==> src/rtl/simon_pkg.sv <==
// simon_pkg: shared definitions for the SIMON iterative core.
//   Z_SEQ   : the five published 62-bit z sequences; index 0 is the leftmost bit.
//   state_t : control FSM states.
//   rotl/rotr : rotate a word of width n held in the low bits of a 64-bit value.
package simon_pkg;

  localparam logic [0:4][0:61] Z_SEQ = {
    62'b11111010001001010110000111001101111101000100101011000011100110,
    62'b10001110111110010011000010110101000111011111001001100001011010,
    62'b10101111011100000011010010011000101000010001111110010110110011,
    62'b11011011101011000110010111100000010010001010011100110100001111,
    62'b11010001111001101011011000100000010111000011001010010011101111
  };

  typedef enum logic [1:0] {IDLE, RUN, DONE} state_t;

  // Words narrower than 64 bits live in the low bits; upper bits are cleared.
  function automatic logic [63:0] rotl(input logic [63:0] v, input int unsigned n,
                                       input int unsigned k);
    logic [63:0] m;
    logic [63:0] w;
    m = (n >= 64) ? '1 : ((64'd1 << n) - 64'd1);
    w = v & m;
    return ((w << k) | (w >> (n - k))) & m;
  endfunction

  function automatic logic [63:0] rotr(input logic [63:0] v, input int unsigned n,
                                       input int unsigned k);
    return rotl(v, n, n - k);
  endfunction

endpackage

==> src/rtl/simon_iter_core_if.sv <==
// simon_iter_core_if: block input / ciphertext output handshake bundle.
//   in_valid/in_ready/pt/key : block acceptance (pt/key sampled on accept)
//   out_valid/out_ready/ct   : ciphertext delivery
//   Vectors use bit 0 as MSB.
//   slave modport = the core, master modport = the producer/consumer.
interface simon_iter_core_if #(
  parameter int WORD      = 32,
  parameter int KEY_WORDS = 4
) ();
  logic                         in_valid;
  logic                         in_ready;
  logic [0:2*WORD-1]            pt;
  logic [0:KEY_WORDS*WORD-1]    key;
  logic                         out_valid;
  logic                         out_ready;
  logic [0:2*WORD-1]            ct;

  modport slave  (input  in_valid, pt, key, out_ready,
                  output in_ready, out_valid, ct);
  modport master (output in_valid, pt, key, out_ready,
                  input  in_ready, out_valid, ct);
endinterface

==> src/rtl/simon_key_step.sv <==
// simon_key_step: combinational SIMON key expansion, one new round key.
//   kr0   : oldest key word k_i
//   kr1   : k_{i+1} (used only for 4-word keys)
//   klast : newest key word k_{i+m-1}
//   zbit  : current z-sequence bit
//   knext : k_{i+m}
module simon_key_step import simon_pkg::*; #(
  parameter int WORD      = 32,
  parameter int KEY_WORDS = 4
) (
  input  logic [WORD-1:0] kr0,
  input  logic [WORD-1:0] kr1,
  input  logic [WORD-1:0] klast,
  input  logic            zbit,
  output logic [WORD-1:0] knext
);
  logic [WORD-1:0] t;

  always_comb begin
    t = WORD'(rotr(64'(klast), WORD, 3));
    if (KEY_WORDS == 4) t = t ^ kr1;
    t = t ^ WORD'(rotr(64'(t), WORD, 1));
    // ~k_i ^ 3 is the published constant c = 2^n - 4 folded with k_i
    knext = ~kr0 ^ t ^ WORD'(zbit) ^ WORD'(3);
  end
endmodule

==> src/rtl/simon_iter_core.sv <==
// simon_iter_core: iterative SIMON encryption core (default SIMON64/128).
//   clk, rst_n : rising-edge clock, asynchronous active-low reset
//   bus        : simon_iter_core_if slave (pt/key in, ct out, valid/ready both ways)
//   busy       : high while rounds are running
// Build option: define SIMON_UNROLL2_EN for two rounds per cycle (ROUNDS must
// be even); ciphertext is identical either way.
module simon_iter_core import simon_pkg::*; #(
  parameter int WORD      = 32,
  parameter int KEY_WORDS = 4,
  parameter int ROUNDS    = 44,
  parameter int Z_IDX     = 3
) (
  input  logic             clk,
  input  logic             rst_n,
  simon_iter_core_if.slave bus,
  output logic             busy
);
  localparam int RW = $clog2(ROUNDS + 1);
`ifdef SIMON_UNROLL2_EN
  localparam int STEP = 2;
`else
  localparam int STEP = 1;
`endif
  localparam logic [0:61] ZC = Z_SEQ[Z_IDX];

  state_t          state, state_n;
  logic [WORD-1:0] x, y, x_n, y_n;
  logic [WORD-1:0] kr   [KEY_WORDS];
  logic [WORD-1:0] kr_n [KEY_WORDS];
  logic [RW-1:0]   rc;
  logic [5:0]      zi, zi_n;
  logic [WORD-1:0] k_m0;
  logic            last_round;

  function automatic logic [WORD-1:0] rl(input logic [WORD-1:0] v, input int unsigned s);
    return WORD'(rotl(64'(v), WORD, s));
  endfunction

  function automatic logic [WORD-1:0] f(input logic [WORD-1:0] v);
    return (rl(v, 1) & rl(v, 8)) ^ rl(v, 2);
  endfunction

  function automatic logic [5:0] zinc(input logic [5:0] z);
    return (z == 6'd61) ? '0 : z + 6'd1;
  endfunction

  simon_key_step #(.WORD(WORD), .KEY_WORDS(KEY_WORDS)) u_ks0 (
    .kr0   (kr[0]),
    .kr1   (kr[1]),
    .klast (kr[KEY_WORDS-1]),
    .zbit  (ZC[zi]),
    .knext (k_m0)
  );

`ifdef SIMON_UNROLL2_EN
  logic [WORD-1:0] kr_s1 [KEY_WORDS];
  logic [WORD-1:0] k_m1, x1;
  logic [5:0]      zi1;

  assign zi1 = zinc(zi);

  // Key window after the first expansion feeds the second expansion.
  always_comb begin
    kr_s1[KEY_WORDS-1] = k_m0;
    for (int unsigned j = 0; j < KEY_WORDS - 1; j++) kr_s1[j] = kr[j+1];
  end

  simon_key_step #(.WORD(WORD), .KEY_WORDS(KEY_WORDS)) u_ks1 (
    .kr0   (kr_s1[0]),
    .kr1   (kr_s1[1]),
    .klast (kr_s1[KEY_WORDS-1]),
    .zbit  (ZC[zi1]),
    .knext (k_m1)
  );

  always_comb begin
    x1   = y ^ f(x) ^ kr[0];
    x_n  = x ^ f(x1) ^ kr[1];
    y_n  = x1;
    kr_n[KEY_WORDS-1] = k_m1;
    for (int unsigned j = 0; j < KEY_WORDS - 1; j++) kr_n[j] = kr_s1[j+1];
    zi_n = zinc(zi1);
    last_round = (rc == RW'(ROUNDS - 2));
  end
`else
  always_comb begin
    x_n  = y ^ f(x) ^ kr[0];
    y_n  = x;
    kr_n[KEY_WORDS-1] = k_m0;
    for (int unsigned j = 0; j < KEY_WORDS - 1; j++) kr_n[j] = kr[j+1];
    zi_n = zinc(zi);
    last_round = (rc == RW'(ROUNDS - 1));
  end
`endif

  always_comb begin
    state_n = state;
    unique case (state)
      IDLE:    if (bus.in_valid)  state_n = RUN;
      RUN:     if (last_round)    state_n = DONE;
      DONE:    if (bus.out_ready) state_n = IDLE;
      default:                    state_n = IDLE;
    endcase
  end

  always_ff @(posedge clk or negedge rst_n) begin
    if (!rst_n) begin
      state <= IDLE;
      x     <= '0;
      y     <= '0;
      rc    <= '0;
      zi    <= '0;
      for (int unsigned j = 0; j < KEY_WORDS; j++) kr[j] <= '0;
    end else begin
      state <= state_n;
      unique case (state)
        IDLE: if (bus.in_valid) begin
          x  <= bus.pt[0:WORD-1];
          y  <= bus.pt[WORD:2*WORD-1];
          rc <= '0;
          zi <= '0;
          // key packs k[m-1] first, so k0 is the last word
          for (int unsigned j = 0; j < KEY_WORDS; j++)
            kr[j] <= bus.key[(KEY_WORDS-1-j)*WORD +: WORD];
        end
        RUN: begin
          x  <= x_n;
          y  <= y_n;
          rc <= rc + RW'(STEP);
          zi <= zi_n;
          for (int unsigned j = 0; j < KEY_WORDS; j++) kr[j] <= kr_n[j];
        end
        default: ;
      endcase
    end
  end

  assign bus.in_ready  = (state == IDLE);
  assign bus.out_valid = (state == DONE);
  assign bus.ct        = (state == DONE) ? {x, y} : '0;
  assign busy          = (state == RUN);

endmodule

==> src/flat_wrapper.sv <==
// flat-port wrapper written by rule: the top's interface ports become plain ports
module simon_iter_core_flat import simon_pkg::*;
#(
  parameter int WORD      = 32,
  parameter int KEY_WORDS = 4,
  parameter int ROUNDS    = 44,
  parameter int Z_IDX     = 3
)
  (clk, rst_n, busy, bus_in_valid, bus_pt, bus_key, bus_out_ready, bus_in_ready, bus_out_valid, bus_ct);
  simon_iter_core_if #(.WORD(WORD), .KEY_WORDS(KEY_WORDS)) bus_i ();
  input  logic clk;
  input  logic rst_n;
  output logic busy;
  input wire logic [$bits(bus_i.in_valid)-1:0] bus_in_valid;
  input wire logic [$bits(bus_i.pt)-1:0] bus_pt;
  input wire logic [$bits(bus_i.key)-1:0] bus_key;
  input wire logic [$bits(bus_i.out_ready)-1:0] bus_out_ready;
  output wire logic [$bits(bus_i.in_ready)-1:0] bus_in_ready;
  output wire logic [$bits(bus_i.out_valid)-1:0] bus_out_valid;
  output wire logic [$bits(bus_i.ct)-1:0] bus_ct;
  assign bus_i.in_valid = bus_in_valid;
  assign bus_i.pt = bus_pt;
  assign bus_i.key = bus_key;
  assign bus_i.out_ready = bus_out_ready;
  assign bus_in_ready = bus_i.in_ready;
  assign bus_out_valid = bus_i.out_valid;
  assign bus_ct = bus_i.ct;
  simon_iter_core #(.WORD(WORD), .KEY_WORDS(KEY_WORDS), .ROUNDS(ROUNDS), .Z_IDX(Z_IDX)) u_core (.clk(clk), .rst_n(rst_n), .bus(bus_i), .busy(busy));
endmodule
==> config.mk <==
export PLATFORM = ihp-sg13g2
export DESIGN_NAME = simon_iter_core_flat
export DESIGN_NICKNAME = d
export VERILOG_FILES = /design/src/rtl/simon_pkg.sv /design/src/rtl/simon_iter_core_if.sv /design/src/rtl/simon_key_step.sv /design/src/rtl/simon_iter_core.sv /design/src/flat_wrapper.sv
export SDC_FILE = /design/constraint.sdc
export NUM_CORES = 1
export LEC_CHECK = 0
export ABC_AREA = 1
export BUFFER_PORTS_ARGS = -buffer_cell sg13g2_buf_2
export CORE_ASPECT_RATIO = 0.9
export CORE_UTILIZATION = 34
export CTS_CLUSTER_SIZE = 6
export DETAILED_ROUTE_END_ITERATION = 8
export PLACE_DENSITY = 0.53
export SETUP_SLACK_MARGIN = 0.1
export SLEW_MARGIN = 10
export SYNTH_ARGS = -nofsm -noshare
export SYNTH_HDL_FRONTEND = slang
export SYNTH_HIERARCHICAL = 1
export SYNTH_SLANG_ARGS = --single-unit
==> constraint.sdc <==
create_clock -name clk -period 2.25 [get_ports clk]
set_clock_uncertainty 0.15 [all_clocks]
set_input_delay 0.225 -clock clk [delete_from_list [all_inputs] [get_ports clk]]
set_output_delay 0.225 -clock clk [all_outputs]
set_load 0.05 [all_outputs]
==> impl_results.md, run 1 <==
- Outcome: complete, no violations
- Final core utilization: 40.6%
- VDD IR-drop max: 0.0166 V
- Initial Util: 34.4%
- Worst-Margin Slew: 0.245 ns
- CP arrival: 1.46 ns
- Pre-Repair DR Iteration Count: 4
- P_int: 14700 uW
- Net Count, Synth: 2073
- Sequential-to-total area share from yosys stat: 39.7%
- Slowest stage cell, crit path: dfrbpq_1
- I/O pins: 263
- TritonCTS clock tree: done
- Xor and xnor area share after synthesis: 5.66%
- First-pass GRT wire length: 94.0 mm
- Cell leakage power: 2.90 uW
- Clk Latency, worst-skew pair: 0.26 ns
- Sw Share: 33.0%
- Yosys warns: 5
- CP top delay family: buffers and inverters
- Die H: 294 microns
- Crit end category: primary output
- DP HPWL: 52.8 mm
- Main area contributors after synthesis: dfrbpq_1, nand2_1, a21oi_1
- PD cells: 730 nW/um^2
- CTS Sinks: 206
- Most common cell in the synthesized netlist: nand2_1
- Vias: 13.1k
- Slew margin rel.: 90.2%
- Die ar.: 95100 sq um
- Diodes inserted: 0
- Startpoint Class: flop
- Mapped cell area: 25400 sq um
- Number of antenna-violating nets in the routed design: 0
- DRC Markers: 0
- Worst-path clk slew: 0.02 ns
- Nets@finish: 2479
- Initial antenna violation count: 0
- Min Hold Slack: 0.0363 ns
- Yosys reg bits: 206
- Post-synth top area share: 39.7%
- # setup viols final: 0
- Start point of the critical path: u_core/state[0]
- CTS buffer count: 44
- Reg2reg start: u_core/state[0]
- FP Rows: 68
- Layout fillers: 4795
- GRT Overall Usage: 8.58%
- Wirelength per Cell: 28.0 microns
- Cells after synthesis: 1877
- Post-layout min period: 1.84 ns
- Hold Startpoint: bus_key[82]
- Setup TNS: 0 ns
- Syn avg cell area: 13.5 sq um
- Max capacitance violation total: 0
- Initial DRC count: 605
- Main combinational cell family by area after synthesis: simple AND/OR/NAND/NOR gates
- Core ar.: 73900 sq um
- Longest Clk Path Bufs: 3
- Pre-CTS WS: 0.567 ns
- Vias in the first global route: 13.4k
- Ys flop type: dfrbpq_1
- Largest net degree at the start of global routing: 9
- R2R Setup Slk: 0.57 ns
- # port buffers: 262
- Combinational share of power: 36.7%
- Min-delay worst type: primary input to flop
- Critical Path RT: 1.88 ns
- Tapcells: 0
- Setup repair after global routing missed its margin: false
- Sequential share of power: 42.6%
- Top cells by count, synth: nand2_1, a21oi_1, nor2_1, dfrbpq_1, nand2b_1
- H-Tree Level Count: 3
- Number of vias per cell: 5.71
- Ratio of cells with drive above 1 in the final layout: 15.3%
- DIE WIDTH: 323 microns
- Max FO, Critical Path: 8
- Count of cell types in the netlist: 27
- Final Max Slew Viols: 0
- Worst Setup Path Type: flop to primary output
- Fin worst setup slack: 0.410 ns
- CTS Root Cell: buf_16
- Compound-Gate Fraction of Synth Area: 13.7%
- Most numerous cell on the critical path: buf_1
- Max-fanout violation count: 0
- Total wire length: 64.0 mm
- Clock share of power: 20.7%
- Post-Layout Inst Area: 30000 sq um
- Final Hold Vio Count: 0
- CP Buf/Inv Count: 5
- Area Growth Syn to Fin: 18.2%
- Placed Area: 27000 sq um
- Max Clk Rate: 0.544 GHz
- Crit path cell chain: nor2_2, inv_2, buf_1, buf_1, buf_1, nor2_1, buf_2
- Multiplexer area fraction after synthesis: 0%
- Largest area contributor in the netlist: dfrbpq_1
- Simple-Gate Fraction of Synth Area: 30.0%
- Routability cong.: 0.522
- Max stage delay on crit path: 0.24 ns
- Post-CTS setup buffer count: 0
- Final period util: 81.8%
- Net switching power: 7240 uW
- Grt ovf: 0
## cell usage in the layout, fill, tap and decap left out, drive strengths merged
master and n:
nor3 2, a221oi 1, dfrbpq 206, nor2b 34, inv 115, a21o 10, o21ai 61, a21oi 298
nand3b 2, nor2 235, nand3 134, nand2b 184, buf 489, dlygate4sd3 49, xor2 32, a22oi 1
xnor2 67, nand2 367
## sequential cells by signal (all words and copies together) (netlist names)
| signal | flops |
|---|---|
| u_core/x | 32 |
| u_core/zi | 6 |
| u_core/y | 32 |
| u_core/rc | 6 |
| u_core/kr | 128 |
| u_core/state | 2 |
## cell type report
class,count,area (sq um),share of cell area (%)
Multi-Input combinational cell,1428,12500,41.8
Inverter,114,650,2.16
Sequential cell,206,10100,33.6
Timing Repair Buffer,489,4510,15.0
Clock buffer,49,2220,7.40
Clock inverter,1,10.9,0.0363
## per-layer routing
metal,global-route usage (%),wire length [microns],vias up
Metal5,0,0,-
Metal4,0.224,1370,0
Metal3,15.7,32000,163
Metal2,18.6,30700,5910
Metal1,-,-,6986
## cell families after synthesis
kind of cell / count (synthesis)
AO/OA/AOI/OAI: 371
AND/OR/NAND/NOR: 958
flip-flops: 206
XOR/XNOR: 99
buffers and inverters: 243
## worst min-delay path: cells and delay by family
family | cells | cell delay (ns)
AO/OA/AOI/OAI | 2 | 0.12
buffers and inverters | 1 | 0.06
## repair_timing
action | in CTS | in global routing
endpoints found under the hold margin | 48 | 1
hold buffers | 48 | 1
gates resized for setup | 0 | 0
## stage by stage
stage | instances | total power [uW]
after floorplan | 1877 | 15700
after global placement | 2188 | 17200
after detailed placement | 2188 | 17400
after CTS | 2286 | 22000
after global routing | 2287 | 23500
final | 2287 | 21900
## power groups by stage
stage               clock [uW]  combinational [uW]  sequential (uW)
floorplan                    0                7200             8500
global placement             0                7810             9420
detailed placement           0                7940             9430
CTS                       4580                8050             9400
global route              4750                9140             9620
finish                    4550                8040             9340
## final timing paths
path                            endpoint  cells past startpoint
hold / removal             u_core/kr[50]                      3
min in group asynchronous  u_core/kr[49]                      1
setup reg to reg           u_core/kr[38]                      8
hold reg to reg             u_core/rc[1]                      2
max in group asynchronous  u_core/kr[14]                      4
setup / recovery              bus_ct[59]                      7
Note: power is estimated with default switching activity, not from simulation.
==> inputs of run 2 (changes only) <==
clock period = 1.75 ns   (was 2.25 ns; I/O delays follow)
==> impl_results.md, run 2 (same netlist as run 1, synthesis figures left out) <==
- Outcome: complete, no violations
- Setup repair after global routing missed its margin: true
- Slew margin rel.: 89.5%
- CP top delay family: buffers and inverters
- Pre-Repair DR Iteration Count: 5
- Min-delay worst type: primary input to flop
- H-Tree Level Count: 3
- Critical Path RT: 1.42 ns
- Total power: 28500 uW
- Number of flip-flops in the largest register: 128
- P_int: 19100 uW
- Sequential share of power: 42.2%
- Number of antenna-violating nets in the routed design: 0
- Final cell count without fillers: 2375
- Clock share of power: 20.5%
- CP Buf/Inv Count: 4
- FP Rows: 68
- Wirelength per Cell: 27.8 microns
- Largest net degree at the start of global routing: 9
- Total wire length: 65.9 mm
- Grt ovf: 0
- Net switching power: 9450 uW
- Core ar.: 73900 sq um
- Placed Area: 27300 sq um
- Hold Startpoint: bus_key[3]
- Worst Setup Path Type: flop to primary output
- GRT Overall Usage: 8.88%
- Final Max Slew Viols: 0
- Worst-path clk slew: 0.02 ns
- Sw Share: 33.1%
- Top Layer Used: Metal4
- Max Clk Rate: 0.637 GHz
- Final Hold Vio Count: 0
- VDD IR-drop max: 0.0411 V
- Leading cell type in the layout, fill and taps excluded: nand2_1
- Metal2 WL: 32.5 mm
- Clk Latency, worst-skew pair: 0.27 ns
- DRC Markers: 0
- CTS Root Cell: buf_16
- Crit path cell chain: nor2_2, inv_4, buf_2, buf_1, nor2_1, buf_4
- Biggest regs: u_core/kr (128), u_core/x (32), u_core/y (32)
- I/O pins: 263
- Cell leakage power: 2.84 uW
- Reg2reg start: u_core/zi[2]
- Initial antenna violation count: 0
- Startpoint Class: flop
- Max-fanout violation count: 0
- Commonest non-fill, non-tap cells in the layout: nand2_1, a21oi_1, buf_2, nor2_1, dfrbpq_1
- Combinational share of power: 37.4%
- Die ar.: 95100 sq um
- Max FO, Critical Path: 8
- # setup viols final: 0
- Post-Layout Inst Area: 31600 sq um
- CTS buffer count: 44
- First-pass GRT wire length: 97.4 mm
- Vias in the first global route: 13.9k
- Initial DRC count: 630
- PD cells: 905 nW/um^2
- # port buffers: 262
- Crit end category: primary output
- Routability cong.: 0.522
- Post-Place Cells: 2211
- Top reg by flops: u_core/kr
- Longest Clk Path Bufs: 3
- Final period util: 89.7%
- Number of vias per cell: 5.64
- Worst-Margin Slew: 0.264 ns
- CTS Sinks: 206
- Nets@finish: 2567
- WL Metal3: 32.1 mm
- Min Hold Slack: 0.0359 ns
- Start point of the critical path: u_core/state[0]
- CP arrival: 1.24 ns
- Max stage delay on crit path: 0.22 ns
- Ratio of cells with drive above 1 in the final layout: 16.0%
- Slowest stage cell, crit path: dfrbpq_1
- Metal4 wire len: 1.27 mm
- Area Growth Syn to Fin: 24.2%
- Post-layout min period: 1.57 ns
- DP HPWL: 53.1 mm
- TritonCTS clock tree: done
- Vias: 13.4k
- Initial Util: 34.4%
- Die H: 294 microns
- R2R Setup Slk: 0.25 ns
- Tapcells: 0
- Diodes inserted: 0
- Setup TNS: 0 ns
- DIE WIDTH: 323 microns
- Max capacitance violation total: 0
run 2: changes by cell type in the layout (fill, tap and decap cells not counted):
cell and delta:
dlygate4sd3_1 +64, buf_4 +21, buf_8 +9, buf_1 -3, buf_2 -3, dfrbpq_1 -2, dfrbpq_2 +2, inv_2 -1
inv_4 +1
run 2: final timing paths:
| check | end | cells after the start |
|---|---|---|
| worst max-delay path | bus_ct[54] | 6 |
| worst min register to register | u_core/rc[1] | 2 |
| worst min-delay path | u_core/kr[99] | 4 |
| worst max register to register | u_core/kr[0] | 14 |
| min in group asynchronous | u_core/kr[21] | 2 |
| max in group asynchronous | u_core/kr[119] | 5 |
run 2: layer usage:
metal / global-route usage [%] / vias to the layer above
Metal3: 15.9 / 195
Metal2: 19.8 / 6028
Metal1: - / 7173
Metal5: 0 / -
Metal4: 0.0943 / 0
run 2: per-stage QoR:
step	utilization (%)	setup WS [ns]
after floorplan	-	0.386
after global placement	37.0	0.213
after detailed placement	37.0	0.177
after CTS	42.5	0.107
after global routing	42.7	0.0700
final	42.7	0.181
run 2: power by group through the flow:
| stage | sequential (uW) | combinational [uW] | clock [uW] |
|---|---|---|---|
| 4_1_cts | 12100 | 10600 | 5880 |
| 2_1_floorplan | 10900 | 9260 | 0 |
| 3_5_place_dp | 12100 | 10400 | 0 |
| 3_3_place_gp | 12100 | 10200 | 0 |
| 6_report | 12000 | 10700 | 5840 |
| 5_1_grt | 12400 | 12100 | 6090 |
run 2: worst min-delay path: stages:
cell and delay, ns:
buf_2 0.06, nand2b_1 0.08, o21ai_1 0.05, a21oi_1 0.06
run 2: area by class of cell:
cell class	count	area [sq um]
clock buffer	49	2220
clock inverter	1	10.9
fill	4693	42400
inverter	114	653
multi-input combinational	1428	12500
sequential	206	10100
timing repair buffer	577	6030
run 2: what timing repair did:
action | 4_1_cts | 5_1_grt
resized for setup | 6 | 18
setup buffers | 0 | 1
pin swaps | 0 | 1
hold buffers | 113 | 0
setup endpoints to repair | 30 | 90
hold endpoints to repair | 113 | 0
